### src/rtl/sram_arbiter.sv
// -----------------------------------------------------------------------------
// sram_arbiter
//
// Two-port round-robin arbiter in front of a single-ported SRAM controller.
// Port 0 is the data-memory stage and port 1 is a secondary master, such as
// instruction fetch or a debug loader. When a port wins arbitration, its
// operation is latched into op registers. Those registers drive the controller
// until it signals mem_ready. The completion and the read data are returned
// only to the owning port, and the other port is stalled meanwhile.
//
// Ports
//   clk, rst                 system clock, asynchronous active-high reset
//   reqN_r_en, reqN_w_en     level read/write request (both set = write)
//   reqN_addr, reqN_wdata    request address / write data
//   reqN_rdata               read data (mem_rdata pass-through)
//   reqN_ready               completion strobe; 1 whenever port N is idle
//   mem_r_en, mem_w_en       registered controller enables
//   mem_addr, mem_wdata      registered controller address / write data
//   mem_rdata, mem_ready     controller read data / completion
//   busy                     1 while a transaction is owned
// -----------------------------------------------------------------------------
module sram_arbiter #(
  parameter int ADDR_W = 32,
  parameter int DATA_W = 32
) (
  input  logic              clk,
  input  logic              rst,

  input  logic              req0_r_en,
  input  logic              req0_w_en,
  input  logic [ADDR_W-1:0] req0_addr,
  input  logic [DATA_W-1:0] req0_wdata,
  output logic [DATA_W-1:0] req0_rdata,
  output logic              req0_ready,

  input  logic              req1_r_en,
  input  logic              req1_w_en,
  input  logic [ADDR_W-1:0] req1_addr,
  input  logic [DATA_W-1:0] req1_wdata,
  output logic [DATA_W-1:0] req1_rdata,
  output logic              req1_ready,

  output logic              mem_r_en,
  output logic              mem_w_en,
  output logic [ADDR_W-1:0] mem_addr,
  output logic [DATA_W-1:0] mem_wdata,
  input  logic [DATA_W-1:0] mem_rdata,
  input  logic              mem_ready,

  output logic              busy
);

  typedef enum logic [1:0] {
    IDLE   = 2'd0,
    GRANT0 = 2'd1,
    GRANT1 = 2'd2
  } state_t;

  state_t            state, state_nxt;
  logic              last_grant, last_grant_nxt;
  logic              mem_r_en_nxt, mem_w_en_nxt;
  logic [ADDR_W-1:0] mem_addr_nxt;
  logic [DATA_W-1:0] mem_wdata_nxt;

  logic req0_active, req1_active;
  logic grant0, grant1;

  assign req0_active = req0_r_en | req0_w_en;
  assign req1_active = req1_r_en | req1_w_en;

  // Round-robin choice in IDLE. On a tie, the port not served last wins.
  // last_grant resets to 1, so port 0 wins the first tie.
  assign grant0 = req0_active && (!req1_active || last_grant);
  assign grant1 = req1_active && !grant0;

  // NOTE: every variable gets a default before the case statement. A path that
  // leaves one unassigned would infer a latch.
  always_comb begin
    state_nxt      = state;
    last_grant_nxt = last_grant;
    mem_r_en_nxt   = mem_r_en;
    mem_w_en_nxt   = mem_w_en;
    mem_addr_nxt   = mem_addr;
    mem_wdata_nxt  = mem_wdata;

    unique case (state)
      IDLE: begin
        if (grant0) begin
          state_nxt     = GRANT0;
          mem_w_en_nxt  = req0_w_en;
          mem_r_en_nxt  = ~req0_w_en;
          mem_addr_nxt  = req0_addr;
          mem_wdata_nxt = req0_wdata;
        end else if (grant1) begin
          state_nxt     = GRANT1;
          mem_w_en_nxt  = req1_w_en;
          mem_r_en_nxt  = ~req1_w_en;
          mem_addr_nxt  = req1_addr;
          mem_wdata_nxt = req1_wdata;
        end
      end
      GRANT0, GRANT1: begin
        // The enable is held until the controller finishes, even if the
        // requester has withdrawn, so the controller's cycle count always
        // runs to completion.
        if (mem_ready) begin
          state_nxt      = IDLE;
          last_grant_nxt = (state == GRANT1);
          mem_r_en_nxt   = 1'b0;
          mem_w_en_nxt   = 1'b0;
        end
      end
      default: state_nxt = IDLE;
    endcase
  end

  // NOTE: sequential state uses non-blocking assignments. All registers then
  // update together at the edge, whatever order the statements are in.
  always_ff @(posedge clk or posedge rst) begin
    if (rst) begin
      state      <= IDLE;
      last_grant <= 1'b1;
      mem_r_en   <= 1'b0;
      mem_w_en   <= 1'b0;
      mem_addr   <= '0;
      mem_wdata  <= '0;
    end else begin
      state      <= state_nxt;
      last_grant <= last_grant_nxt;
      mem_r_en   <= mem_r_en_nxt;
      mem_w_en   <= mem_w_en_nxt;
      mem_addr   <= mem_addr_nxt;
      mem_wdata  <= mem_wdata_nxt;
    end
  end

  assign busy = (state != IDLE);

  // A port that is not requesting sees ready=1. An active port sees ready=1
  // only on its own completion cycle. The completion of a withdrawn request
  // therefore never reaches that port.
  assign req0_ready = !req0_active || (state == GRANT0 && mem_ready);
  assign req1_ready = !req1_active || (state == GRANT1 && mem_ready);

  assign req0_rdata = mem_rdata;
  assign req1_rdata = mem_rdata;

endmodule

### config.mk
export PLATFORM = asap7
export DESIGN_NAME = sram_arbiter
export DESIGN_NICKNAME = d
export VERILOG_FILES = /design/src/rtl/sram_arbiter.sv
export SDC_FILE = /design/constraint.sdc
export NUM_CORES = 1
export LEC_CHECK = 0
export ABC_CLOCK_PERIOD_IN_PS = 580
export BUFFER_PORTS_ARGS = -buffer_cell BUFx3_ASAP7_75t_R
export CAP_MARGIN = 15
export CORE_ASPECT_RATIO = 0.7
export CORE_MARGIN = 1.2
export CORE_UTILIZATION = 30
export CORNER = BC
export DETAILED_ROUTE_END_ITERATION = 12
export GPL_TIMING_DRIVEN = 0
export PLACE_DENSITY = 0.58
export SLEW_MARGIN = 25
export SYNTH_ARGS = -nofsm -noshare
export SYNTH_HDL_FRONTEND = slang
export SYNTH_SLANG_ARGS = --single-unit
### constraint.sdc
# times in ps, capacitances in fF
create_clock -name clk -period 580 [get_ports clk]
set_clock_uncertainty 20 [all_clocks]
set_input_delay 29 -clock clk [delete_from_list [all_inputs] [get_ports clk]]
set_output_delay 29 -clock clk [all_outputs]
set_load 2 [all_outputs]
==> results of run 1 <==
==> per-layer routing <==
metal | share of wire | vias up | global-route usage
M2 | 0.33 | 3202 | 0.192
M3 | 0.45 | 586 | 0.152
M4 | 0.14 | 167 | 0.0556
M1 | - | 2327 | -
M5 | 0.080 | 0 | 0.0532
M7 | 0 | - | 0
M6 | 0 | 0 | 0
==> synthesized netlist by cell type <==
library cell,n
AO21x1,4
OA21x2,4
AND4x1,2
DFFASRHQNx1,69
INVx1,70
AO222x2,64
AO221x1,1
XOR2x2,1
BUFx3,7
AOI21x1,1
AND2x2,2
NAND2x2,1
NAND2x1,4
OR2x2,2
AND3x1,1
NOR2x1,4
OR3x1,2
TIEHIx1,1
BUFx6f,13
BUFx2,66
==> layout make-up <==
cell class / count / area share
timing repair buffer: 580 / 0.447
sequential: 69 / 0.250
multi-input combinational: 93 / 0.134
buffer: 86 / 0.0700
inverter: 70 / 0.0294
tie: 69 / 0.0289
tap: 78 / 0.0218
clock buffer: 14 / 0.0173
clock inverter: 2 / 0.00140
==> registers in the layout, summed over array words and instances (netlist names) <==
register,count
state,2
mem_w_en,1
mem_wdata,32
mem_addr,32
mem_r_en,1
last_grant,1
==> worst paths after layout <==
kind | endpoint | start | cells past startpoint
min in group asynchronous | mem_wdata[11] | rst | 5
hold / removal | mem_wdata[5] | req1_wdata[5] | 4
max in group asynchronous | last_grant | rst | 5
setup / recovery | req1_ready | state[1] | 4
hold reg to reg | mem_w_en | mem_w_en | 2
setup reg to reg | mem_wdata[16] | last_grant | 7
==> cells by family (layout without fill, tap and decap cells) <==
kind of cell              Yosys count  count (layout)
other                               1              69
and+or+nand+nor                    18              18
buffers and inverters             156             752
xor gates and xnor gates            1               1
AOI/OAI and AO/OA                  74              74
DFF                                69              69
==> critical path, delay by kind of cell (launching register included) <==
kind                   cells  cell delay [ps]
AOI/OAI and AO/OA          1               14
and+or+nand+nor            1               20
buffers and inverters      2               31
DFF                        1               61
==> stage by stage <==
stage	instances	setup WS [ps]	hold slack [ps]	util
floorplan	387	349	15.0	-
global placement	732	293	25.7	0.487
detailed placement	734	383	17.8	0.491
CTS	903	356	-25.4	0.572
global route	1061	350	-0.529	0.643
finish	1061	358	3.17	0.643
==> where the power goes <==
part / leakage (nW) / total (mW) / switching (mW) / internal, mW
sequential: 7.93 / 0.341 / 0.0302 / 0.311
clock: 1.59 / 0.144 / 0.0645 / 0.0793
combinational: 44.8 / 0.842 / 0.343 / 0.499
==> results.sh, run 1 <==
export IMPL_end_kind="output port"
export IMPL_ff_latch_area_sq_um=26.2
export IMPL_die_area_sq_um=238
export IMPL_ios=300
export IMPL_synth_fa_ha_area_frac=0
export IMPL_grt_ovfl_total=0
export IMPL_detail_route_first_pass_iterations=3
export IMPL_min_period_ps=222
export IMPL_multi_input_area_sq_um=14.0
export IMPL_nets=1145
export IMPL_dieHeight_um=13.3
export IMPL_arrival_ps=173
export IMPL_yosys_area_share_simple=0.0328
export IMPL_cts_resized=0
export IMPL_critPathMaxFanout=6
export IMPL_post_dp_cell_area_sq_um=79.9
export IMPL_start_util=0.311
export IMPL_netlist_area_sq_um=50.6
export IMPL_max_freq_ghz=4.50
export IMPL_power_density_nw_per_um2=12700
export IMPL_clkTransAtPathRegs_ps=16
export IMPL_ant_nets=0
export IMPL_hold_buffers=153
export IMPL_vias=6282
export IMPL_nFillCells=765
export IMPL_clockBufferDepth=2
export IMPL_setup_viol=0
export IMPL_yosysSeqAreaShare=0.517
export IMPL_wl_m4_um=288
export IMPL_outcome="complete, no violations"
export IMPL_fp_dieW_um=17.9
export IMPL_layout_common_cells="BUFx2, BUFx3, INVx1, DFFASRHQNx1, TIEHIx1"
export IMPL_coreArea_sq_um=163
export IMPL_track_usage=0.0905
export IMPL_wire_per_inst_um=1.95
export IMPL_worst_slew_pin_slew_ps=49.5
export IMPL_cts_tree="built"
export IMPL_path_class="flip-flop to output port"
export IMPL_final_area_sq_um=105
export IMPL_htree_num_levels=3
export IMPL_synthCells=319
export IMPL_drc=0
export IMPL_synth_seq_cells=69
export IMPL_grt_start_max_net_pins=31
export IMPL_rrSetupSlack_ps=369
export IMPL_drv_slew=0
export IMPL_antenna_cells=0
export IMPL_final_setup_tns_ps=0
export IMPL_synth_compound_area_frac=0.241
export IMPL_grt_pass1_vias=5392
export IMPL_drive_gt1_frac=0.770
export IMPL_hold_class="input port to flip-flop"
export IMPL_worstPathCellList="INVx1 -> AND2x2 -> AO21x1 -> BUFx3"
export IMPL_hpwlAfterDp_um=1360
export IMPL_wl_m3_um=920
export IMPL_period_share=0.383
export IMPL_total_power_mw=1.33
export IMPL_ys_types=20
export IMPL_postCtsSetupBuffers=0
export IMPL_via_per_inst=5.92
export IMPL_drt_iter0_drc=151
export IMPL_rsz0062_at_grt="false"
export IMPL_area_delta_synth_final_pct=106
export IMPL_clkSinkCount=69
export IMPL_root_buffer="BUFx4"
export IMPL_synth_top_area_cell="DFFASRHQNx1"
export IMPL_slew_headroom=0.845
export IMPL_cp_slowest_stage_delay_ps=61
export IMPL_critPathSlowestCell="DFFASRHQNx1"
export IMPL_grt_pass1_wl_um=2770
export IMPL_wl_m2_um=691
export IMPL_hold_viol_final=0
export IMPL_ir_drop_mv=4.77
export IMPL_p_leak_nw=54.3
export IMPL_rows=39
export IMPL_drv_cap=0
export IMPL_synth_xor_area_share=0.00317
export IMPL_place_congestion=0.518
export IMPL_clk_latency_ps=46
export IMPL_synth_comb_area_leader="compound AO/OA/AOI/OAI gates"
export IMPL_critPathLaunchType="flip-flop"
export IMPL_cts_buffers=9
export IMPL_crit_required_ps=531
export IMPL_port_buffers=267
export IMPL_avgSynthCellArea_sq_um=0.159
export IMPL_yosysWarnings=1
export IMPL_synthTopCellsByArea="DFFASRHQNx1, AO222x2, BUFx2, INVx1, BUFx6f"
export IMPL_final_common_cell="BUFx2"
export IMPL_synth_top_area_frac=0.517
export IMPL_drt_wl_total_um=2070
No activity file was read; power rests on OpenSTA's default activity.
==> run 2, diff against run 1 <==
--- a/config.mk
+++ b/config.mk
@@ -5,7 +5,7 @@
 export SDC_FILE = /design/constraint.sdc
 export NUM_CORES = 1
 export LEC_CHECK = 0
-export ABC_CLOCK_PERIOD_IN_PS = 580
+export ABC_CLOCK_PERIOD_IN_PS = 200
 export BUFFER_PORTS_ARGS = -buffer_cell BUFx3_ASAP7_75t_R
 export CAP_MARGIN = 15
 export CORE_ASPECT_RATIO = 0.7
@@ -14,7 +14,7 @@
 export CORNER = BC
 export DETAILED_ROUTE_END_ITERATION = 12
 export GPL_TIMING_DRIVEN = 0
-export PLACE_DENSITY = 0.58
+export PLACE_DENSITY = 0.61
 export SLEW_MARGIN = 25
 export SYNTH_ARGS = -nofsm -noshare
 export SYNTH_HDL_FRONTEND = slang
==> constraint.sdc (replaced) <==
# times in ps, capacitances in fF
create_clock -name clk -period 200 [get_ports clk]
set_clock_uncertainty 20 [all_clocks]
set_input_delay 10 -clock clk [delete_from_list [all_inputs] [get_ports clk]]
set_output_delay 10 -clock clk [all_outputs]
set_load 2 [all_outputs]
==> run 2 against run 1 <==
Net effect: the run now ends with hold timing unresolved; global-route usage is 0.18 points lower; sequential share of layout area shrank 0.37 points; non-clock buffer count grew 27; flip-flop and latch count unchanged; worst hold slack worse by 23 ps; critical path depth grew 2; highest routed layer unchanged; first-iteration DRC count is 6.6% lower; sequential power rose to 2.9 times the previous value; clock-buffer cell count fell by 2; via count grew 2.2%; die area unchanged; critical path type is now flip-flop to flip-flop.
==> results.sh, run 2 (same netlist as run 1, synthesis figures left out) <==
export IMPL_outcome="finished with violations"
export IMPL_violations="hold timing"
export IMPL_dieHeight_um=13.3
export IMPL_port_buffers=267
export IMPL_largest_registers="mem_addr (32), mem_wdata (32), state (2)"
export IMPL_crit_path_frequent_cell="BUFx6f"
export IMPL_path_class="flip-flop to flip-flop"
export IMPL_hpwlAfterDp_um=1350
export IMPL_grt_pass1_wl_um=2710
export IMPL_arrival_ps=206
export IMPL_htree_num_levels=3
export IMPL_place_congestion=0.530
export IMPL_track_usage=0.0887
export IMPL_cts_tree="built"
export IMPL_critPathLaunchType="flip-flop"
export IMPL_final_util=0.652
export IMPL_final_common_cell="BUFx2"
export IMPL_start_util=0.311
export IMPL_coreArea_sq_um=163
export IMPL_p_leak_nw=55.2
export IMPL_ant_nets=0
export IMPL_drv_cap=0
export IMPL_rows=39
export IMPL_cp_slowest_stage_delay_ps=48
export IMPL_root_buffer="BUFx4"
export IMPL_critPathMaxFanout=10
export IMPL_nets=1172
export IMPL_vias=6421
export IMPL_hold_viol_final=65
export IMPL_worst_slew_pin_slew_ps=79.2
export IMPL_end_kind="flip-flop"
export IMPL_max_freq_ghz=5.17
export IMPL_layout_common_cells="BUFx2, BUFx3, DFFASRHQNx1, TIEHIx1, INVx1"
export IMPL_drt_iter0_drc=141
export IMPL_grt_pass1_vias=5299
export IMPL_grt_ovfl_total=0
export IMPL_hold_class="input port to flip-flop"
export IMPL_die_area_sq_um=238
export IMPL_antenna_cells=0
export IMPL_clkSinkCount=69
export IMPL_slew_headroom=0.753
export IMPL_clk_latency_ps=46
export IMPL_drv_slew=0
export IMPL_clkTransAtPathRegs_ps=17
export IMPL_setup_viol=0
export IMPL_wire_per_inst_um=1.93
export IMPL_rsz0062_at_grt="false"
export IMPL_period_share=0.967
export IMPL_ios=300
export IMPL_crit_required_ps=213
export IMPL_worstPathCellList="INVx2 -> NAND2x1 -> AND4x1 -> BUFx6f -> BUFx6f -> AO222x2"
export IMPL_ir_drop_mv=13.3
export IMPL_critPathSlowestCell="DFFASRHQNx1"
export IMPL_clockBufferDepth=2
export IMPL_drive_gt1_frac=0.777
export IMPL_min_period_ps=193
export IMPL_cts_buffers=9
export IMPL_detail_route_first_pass_iterations=4
export IMPL_drt_wl_total_um=2100
export IMPL_via_per_inst=5.91
export IMPL_fp_dieW_um=17.9
export IMPL_grt_start_max_net_pins=70
export IMPL_fin_hold_ws_ps=-19.6
export IMPL_final_setup_tns_ps=0
export IMPL_drc=0
export IMPL_area_delta_synth_final_pct=110
export IMPL_power_density_nw_per_um2=32800
## run 2: what timing repair did
item	CTS	global route
endpoints found under the setup margin	2	10
gates resized for setup	0	1
pin swaps	0	0
hold endpoints to repair	93	95
hold buffers	152	183
setup buffers	3	0
## run 2: metrics by stage
step                hold slack [ps]  power [mW]  instance area (sq um)  cells  worst slack (ps)
CTS                           -43.4        3.38                   92.1    902              5.30
finish                        -19.6        3.48                    106   1087              6.52
detailed placement             6.80        2.94                   79.2    732              8.39
floorplan                     -3.97        2.27                   53.6    387              18.3
global route                  -21.8        3.59                    106   1087              1.06
global placement               6.80        2.93                   79.2    732              9.30
## run 2: cell type report
cell class	instances	area [sq um]
fill	724	56.6
timing repair buffer	607	48.6
sequential	69	26.2
multi-input combinational	93	14.0
buffer	86	7.32
inverter	70	3.09
tie	69	3.02
tap	78	2.27
clock buffer	12	1.30
clock inverter	3	0.248
## run 2: per-layer routing
metal	wire length, um	track usage	vias to the layer above
M5	191	0.0468	0
M6	0	0	0
M4	310	0.0581	185
M3	928	0.155	633
M7	0	0	-
M1	-	-	2380
M2	666	0.182	3223
## run 2: final timing paths
check	start	endpoint	slack [ps]	depth (start not counted)
worst max-delay path	last_grant	mem_addr[17]	7	6
worst min-delay path	req0_wdata[25]	mem_wdata[25]	-20	4
worst min register to register	mem_r_en	mem_r_en	27	2
worst max register to register	last_grant	mem_addr[17]	7	6
max in group asynchronous	rst	last_grant	91	7
min in group asynchronous	rst	mem_wdata[3]	4	6
## run 2: power breakdown
part / total (mW) / switching [mW] / internal (mW)
combinational: 2.14 / 0.924 / 1.22
clock: 0.347 / 0.185 / 0.162
sequential: 0.987 / 0.0854 / 0.902
## run 2: critical path, delay by kind of cell, from the launching register on
| family | cells | cell delay, ps |
|---|---|---|
| flops | 1 | 48 |
| compound gates | 1 | 22 |
| buf+inv | 3 | 45 |
| simple gates | 2 | 40 |
==> run 3, diff against run 2 <==
--- a/config.mk
+++ b/config.mk
@@ -6,15 +6,15 @@
 export NUM_CORES = 1
 export LEC_CHECK = 0
 export ABC_CLOCK_PERIOD_IN_PS = 200
-export BUFFER_PORTS_ARGS = -buffer_cell BUFx3_ASAP7_75t_R
 export CAP_MARGIN = 15
 export CORE_ASPECT_RATIO = 0.7
 export CORE_MARGIN = 1.2
 export CORE_UTILIZATION = 30
 export CORNER = BC
 export DETAILED_ROUTE_END_ITERATION = 12
+export DONT_BUFFER_PORTS = 1
 export GPL_TIMING_DRIVEN = 0
-export PLACE_DENSITY = 0.61
+export PLACE_DENSITY = 0.44
 export SLEW_MARGIN = 25
 export SYNTH_ARGS = -nofsm -noshare
 export SYNTH_HDL_FRONTEND = slang
==> run 3 against run 2 <==
Net effect: the flow still finishes with violations (hold timing); critical path depth unchanged; clock-buffer cell count up 2; register-to-register slack hardly changed; die area is the same; final area is 29% lower; critical path type unchanged; sequential share of layout area up 10 points; non-clock buffer count is 382 lower; global-route usage down 1.7 points; wire length is 20% lower; setup slack got worse by 1.2 ps.
==> results.sh, run 3 (same netlist as run 1, synthesis figures left out) <==
export IMPL_outcome="finished with violations"
export IMPL_violations="hold timing"
export IMPL_rsz0062_at_grt="false"
export IMPL_clkTransAtPathRegs_ps=18
export IMPL_port_buffers=0
export IMPL_pwr_share_seq=0.328
export IMPL_critPathMaxFanout=10
export IMPL_hold_class="input port to flip-flop"
export IMPL_ios=300
export IMPL_combPwrFrac=0.533
export IMPL_drive_gt1_frac=0.643
export IMPL_die_area_sq_um=238
export IMPL_slew_headroom=0.865
export IMPL_track_usage=0.0719
export IMPL_power_switching_mw=1.07
export IMPL_antenna_cells=0
export IMPL_grt_start_max_net_pins=68
export IMPL_wire_per_inst_um=2.36
export IMPL_vias=4619
export IMPL_internal_power_mw=1.93
export IMPL_max_freq_ghz=5.14
export IMPL_grt_pass1_wl_um=2120
export IMPL_drc=0
export IMPL_fin_hold_ws_ps=-42.1
export IMPL_arrival_ps=207
export IMPL_worstPathCellList="INVx2 -> NAND2x1 -> AND4x2 -> BUFx6f -> BUFx6f -> AO222x2"
export IMPL_htree_num_levels=3
export IMPL_drt_wl_total_um=1670
export IMPL_root_buffer="BUFx4"
export IMPL_place_congestion=0.525
export IMPL_ir_drop_mv=8.74
export IMPL_coreArea_sq_um=163
export IMPL_critPathSlowestCell="DFFASRHQNx1"
export IMPL_clockBufferDepth=2
export IMPL_crit_required_ps=213
export IMPL_crit_path_frequent_cell="BUFx6f"
export IMPL_end_kind="flip-flop"
export IMPL_drv_cap=0
export IMPL_nets=790
export IMPL_nFillCells=770
export IMPL_min_period_ps=195
export IMPL_drt_iter0_drc=138
export IMPL_switching_share=0.357
export IMPL_hold_viol_final=66
export IMPL_drv_slew=0
export IMPL_largest_registers="mem_addr (32), mem_wdata (32), state (2)"
export IMPL_final_util=0.460
export IMPL_clk_latency_ps=47
export IMPL_grt_ovfl_total=0
export IMPL_final_setup_tns_ps=0
export IMPL_cp_slowest_stage_delay_ps=49
export IMPL_final_common_cell="BUFx2"
export IMPL_worst_slew_pin_slew_ps=43.2
export IMPL_hpwlAfterDp_um=1160
export IMPL_grt_pass1_vias=3823
export IMPL_clockPowerShare=0.139
export IMPL_detail_route_first_pass_iterations=4
export IMPL_cts_buffers=9
export IMPL_ant_nets=0
export IMPL_via_per_inst=6.54
export IMPL_path_class="flip-flop to flip-flop"
export IMPL_fp_dieW_um=17.9
export IMPL_period_share=0.973
export IMPL_cts_tree="built"
export IMPL_setup_viol=0
export IMPL_clkSinkCount=69
export IMPL_dieHeight_um=13.3
export IMPL_layout_common_cells="BUFx2, DFFASRHQNx1, TIEHIx1"
export IMPL_area_delta_synth_final_pct=47.9
export IMPL_p_leak_nw=33.5
export IMPL_start_util=0.311
export IMPL_critPathLaunchType="flip-flop"
export IMPL_power_density_nw_per_um2=40000
export IMPL_rows=39
[run 3: changes by cell type in the layout (fill, tap and decap cells not counted), moves of 2 or more]
cell,delta
BUFx2,-116
INVx4,-2
BUFx8,+2
BUFx3,-268
[run 3: per-stage QoR]
stage / hold slack [ps] / cell area (sq um) / setup slack [ps] / instances / total power, mW
after global placement: -3.81 / 55.9 / 3.14 / 465 / 2.45
after floorplan: -3.97 / 53.6 / 18.3 / 387 / 2.27
after CTS: -53.4 / 65.3 / 1.56 / 583 / 2.93
after detailed placement: -3.80 / 55.9 / 3.13 / 465 / 2.45
final: -42.1 / 74.9 / 5.34 / 706 / 3.00
after global routing: -45.2 / 74.9 / 0.209 / 706 / 3.10
[run 3: worst paths after layout]
kind                                 end     startpoint  slack [ps]  depth (start not counted)
max                         mem_addr[30]     last_grant           5                          6
min                         mem_addr[23]  req0_addr[23]         -42                          2
max reg2reg                 mem_addr[30]     last_grant           5                          6
min reg2reg                     mem_r_en       mem_r_en          27                          2
max in group asynchronous     last_grant            rst         114                          7
min in group asynchronous  mem_wdata[23]            rst          13                          7
[run 3: per-layer routing]
layer,vias up,global-route usage,wire (um)
M3,508,0.109,647
M4,176,0.0494,239
M2,2316,0.157,592
M5,2,0.0463,188
M1,1617,-,-
M7,-,0,0
M6,0,0,0
[run 3: power groups by stage]
stage	logic, mW	clock network [mW]	registers, mW
floorplan	1.28	0	0.996
global placement	1.44	0	1.01
detailed placement	1.44	0	1.01
CTS	1.52	0.425	0.985
global route	1.66	0.438	0.994
finish	1.60	0.415	0.983
[run 3: cell type report]
cell class / instances / area (sq um) / area share
tie cells: 69 / 3.02 / 0.0403
multi-input cells: 93 / 14.1 / 0.188
plain buffers: 86 / 7.32 / 0.0978
clock buffers: 14 / 1.81 / 0.0241
inverters: 70 / 3.09 / 0.0413
clock inverters: 2 / 0.146 / 0.00195
flip-flops and latches: 69 / 26.2 / 0.349
well taps: 78 / 2.27 / 0.0304
repair buffers: 225 / 17.0 / 0.227
[run 3: critical path: cells and delay by family (launching register included)]
family / cells / cell delay (ps)
buffers and inverters: 3 / 43
AND/OR/NAND/NOR: 2 / 42
flip-flops: 1 / 49
AO/OA/AOI/OAI: 1 / 21
[run 3: timing repair]
action | 4_1_cts | 5_1_grt
setup buffers | 1 | 2
resized for setup | 0 | 2
pin swaps | 0 | 1
setup endpoints to repair | 12 | 41
hold buffers | 101 | 118
endpoints found under the hold margin | 137 | 136
gates cloned | 0 | 1
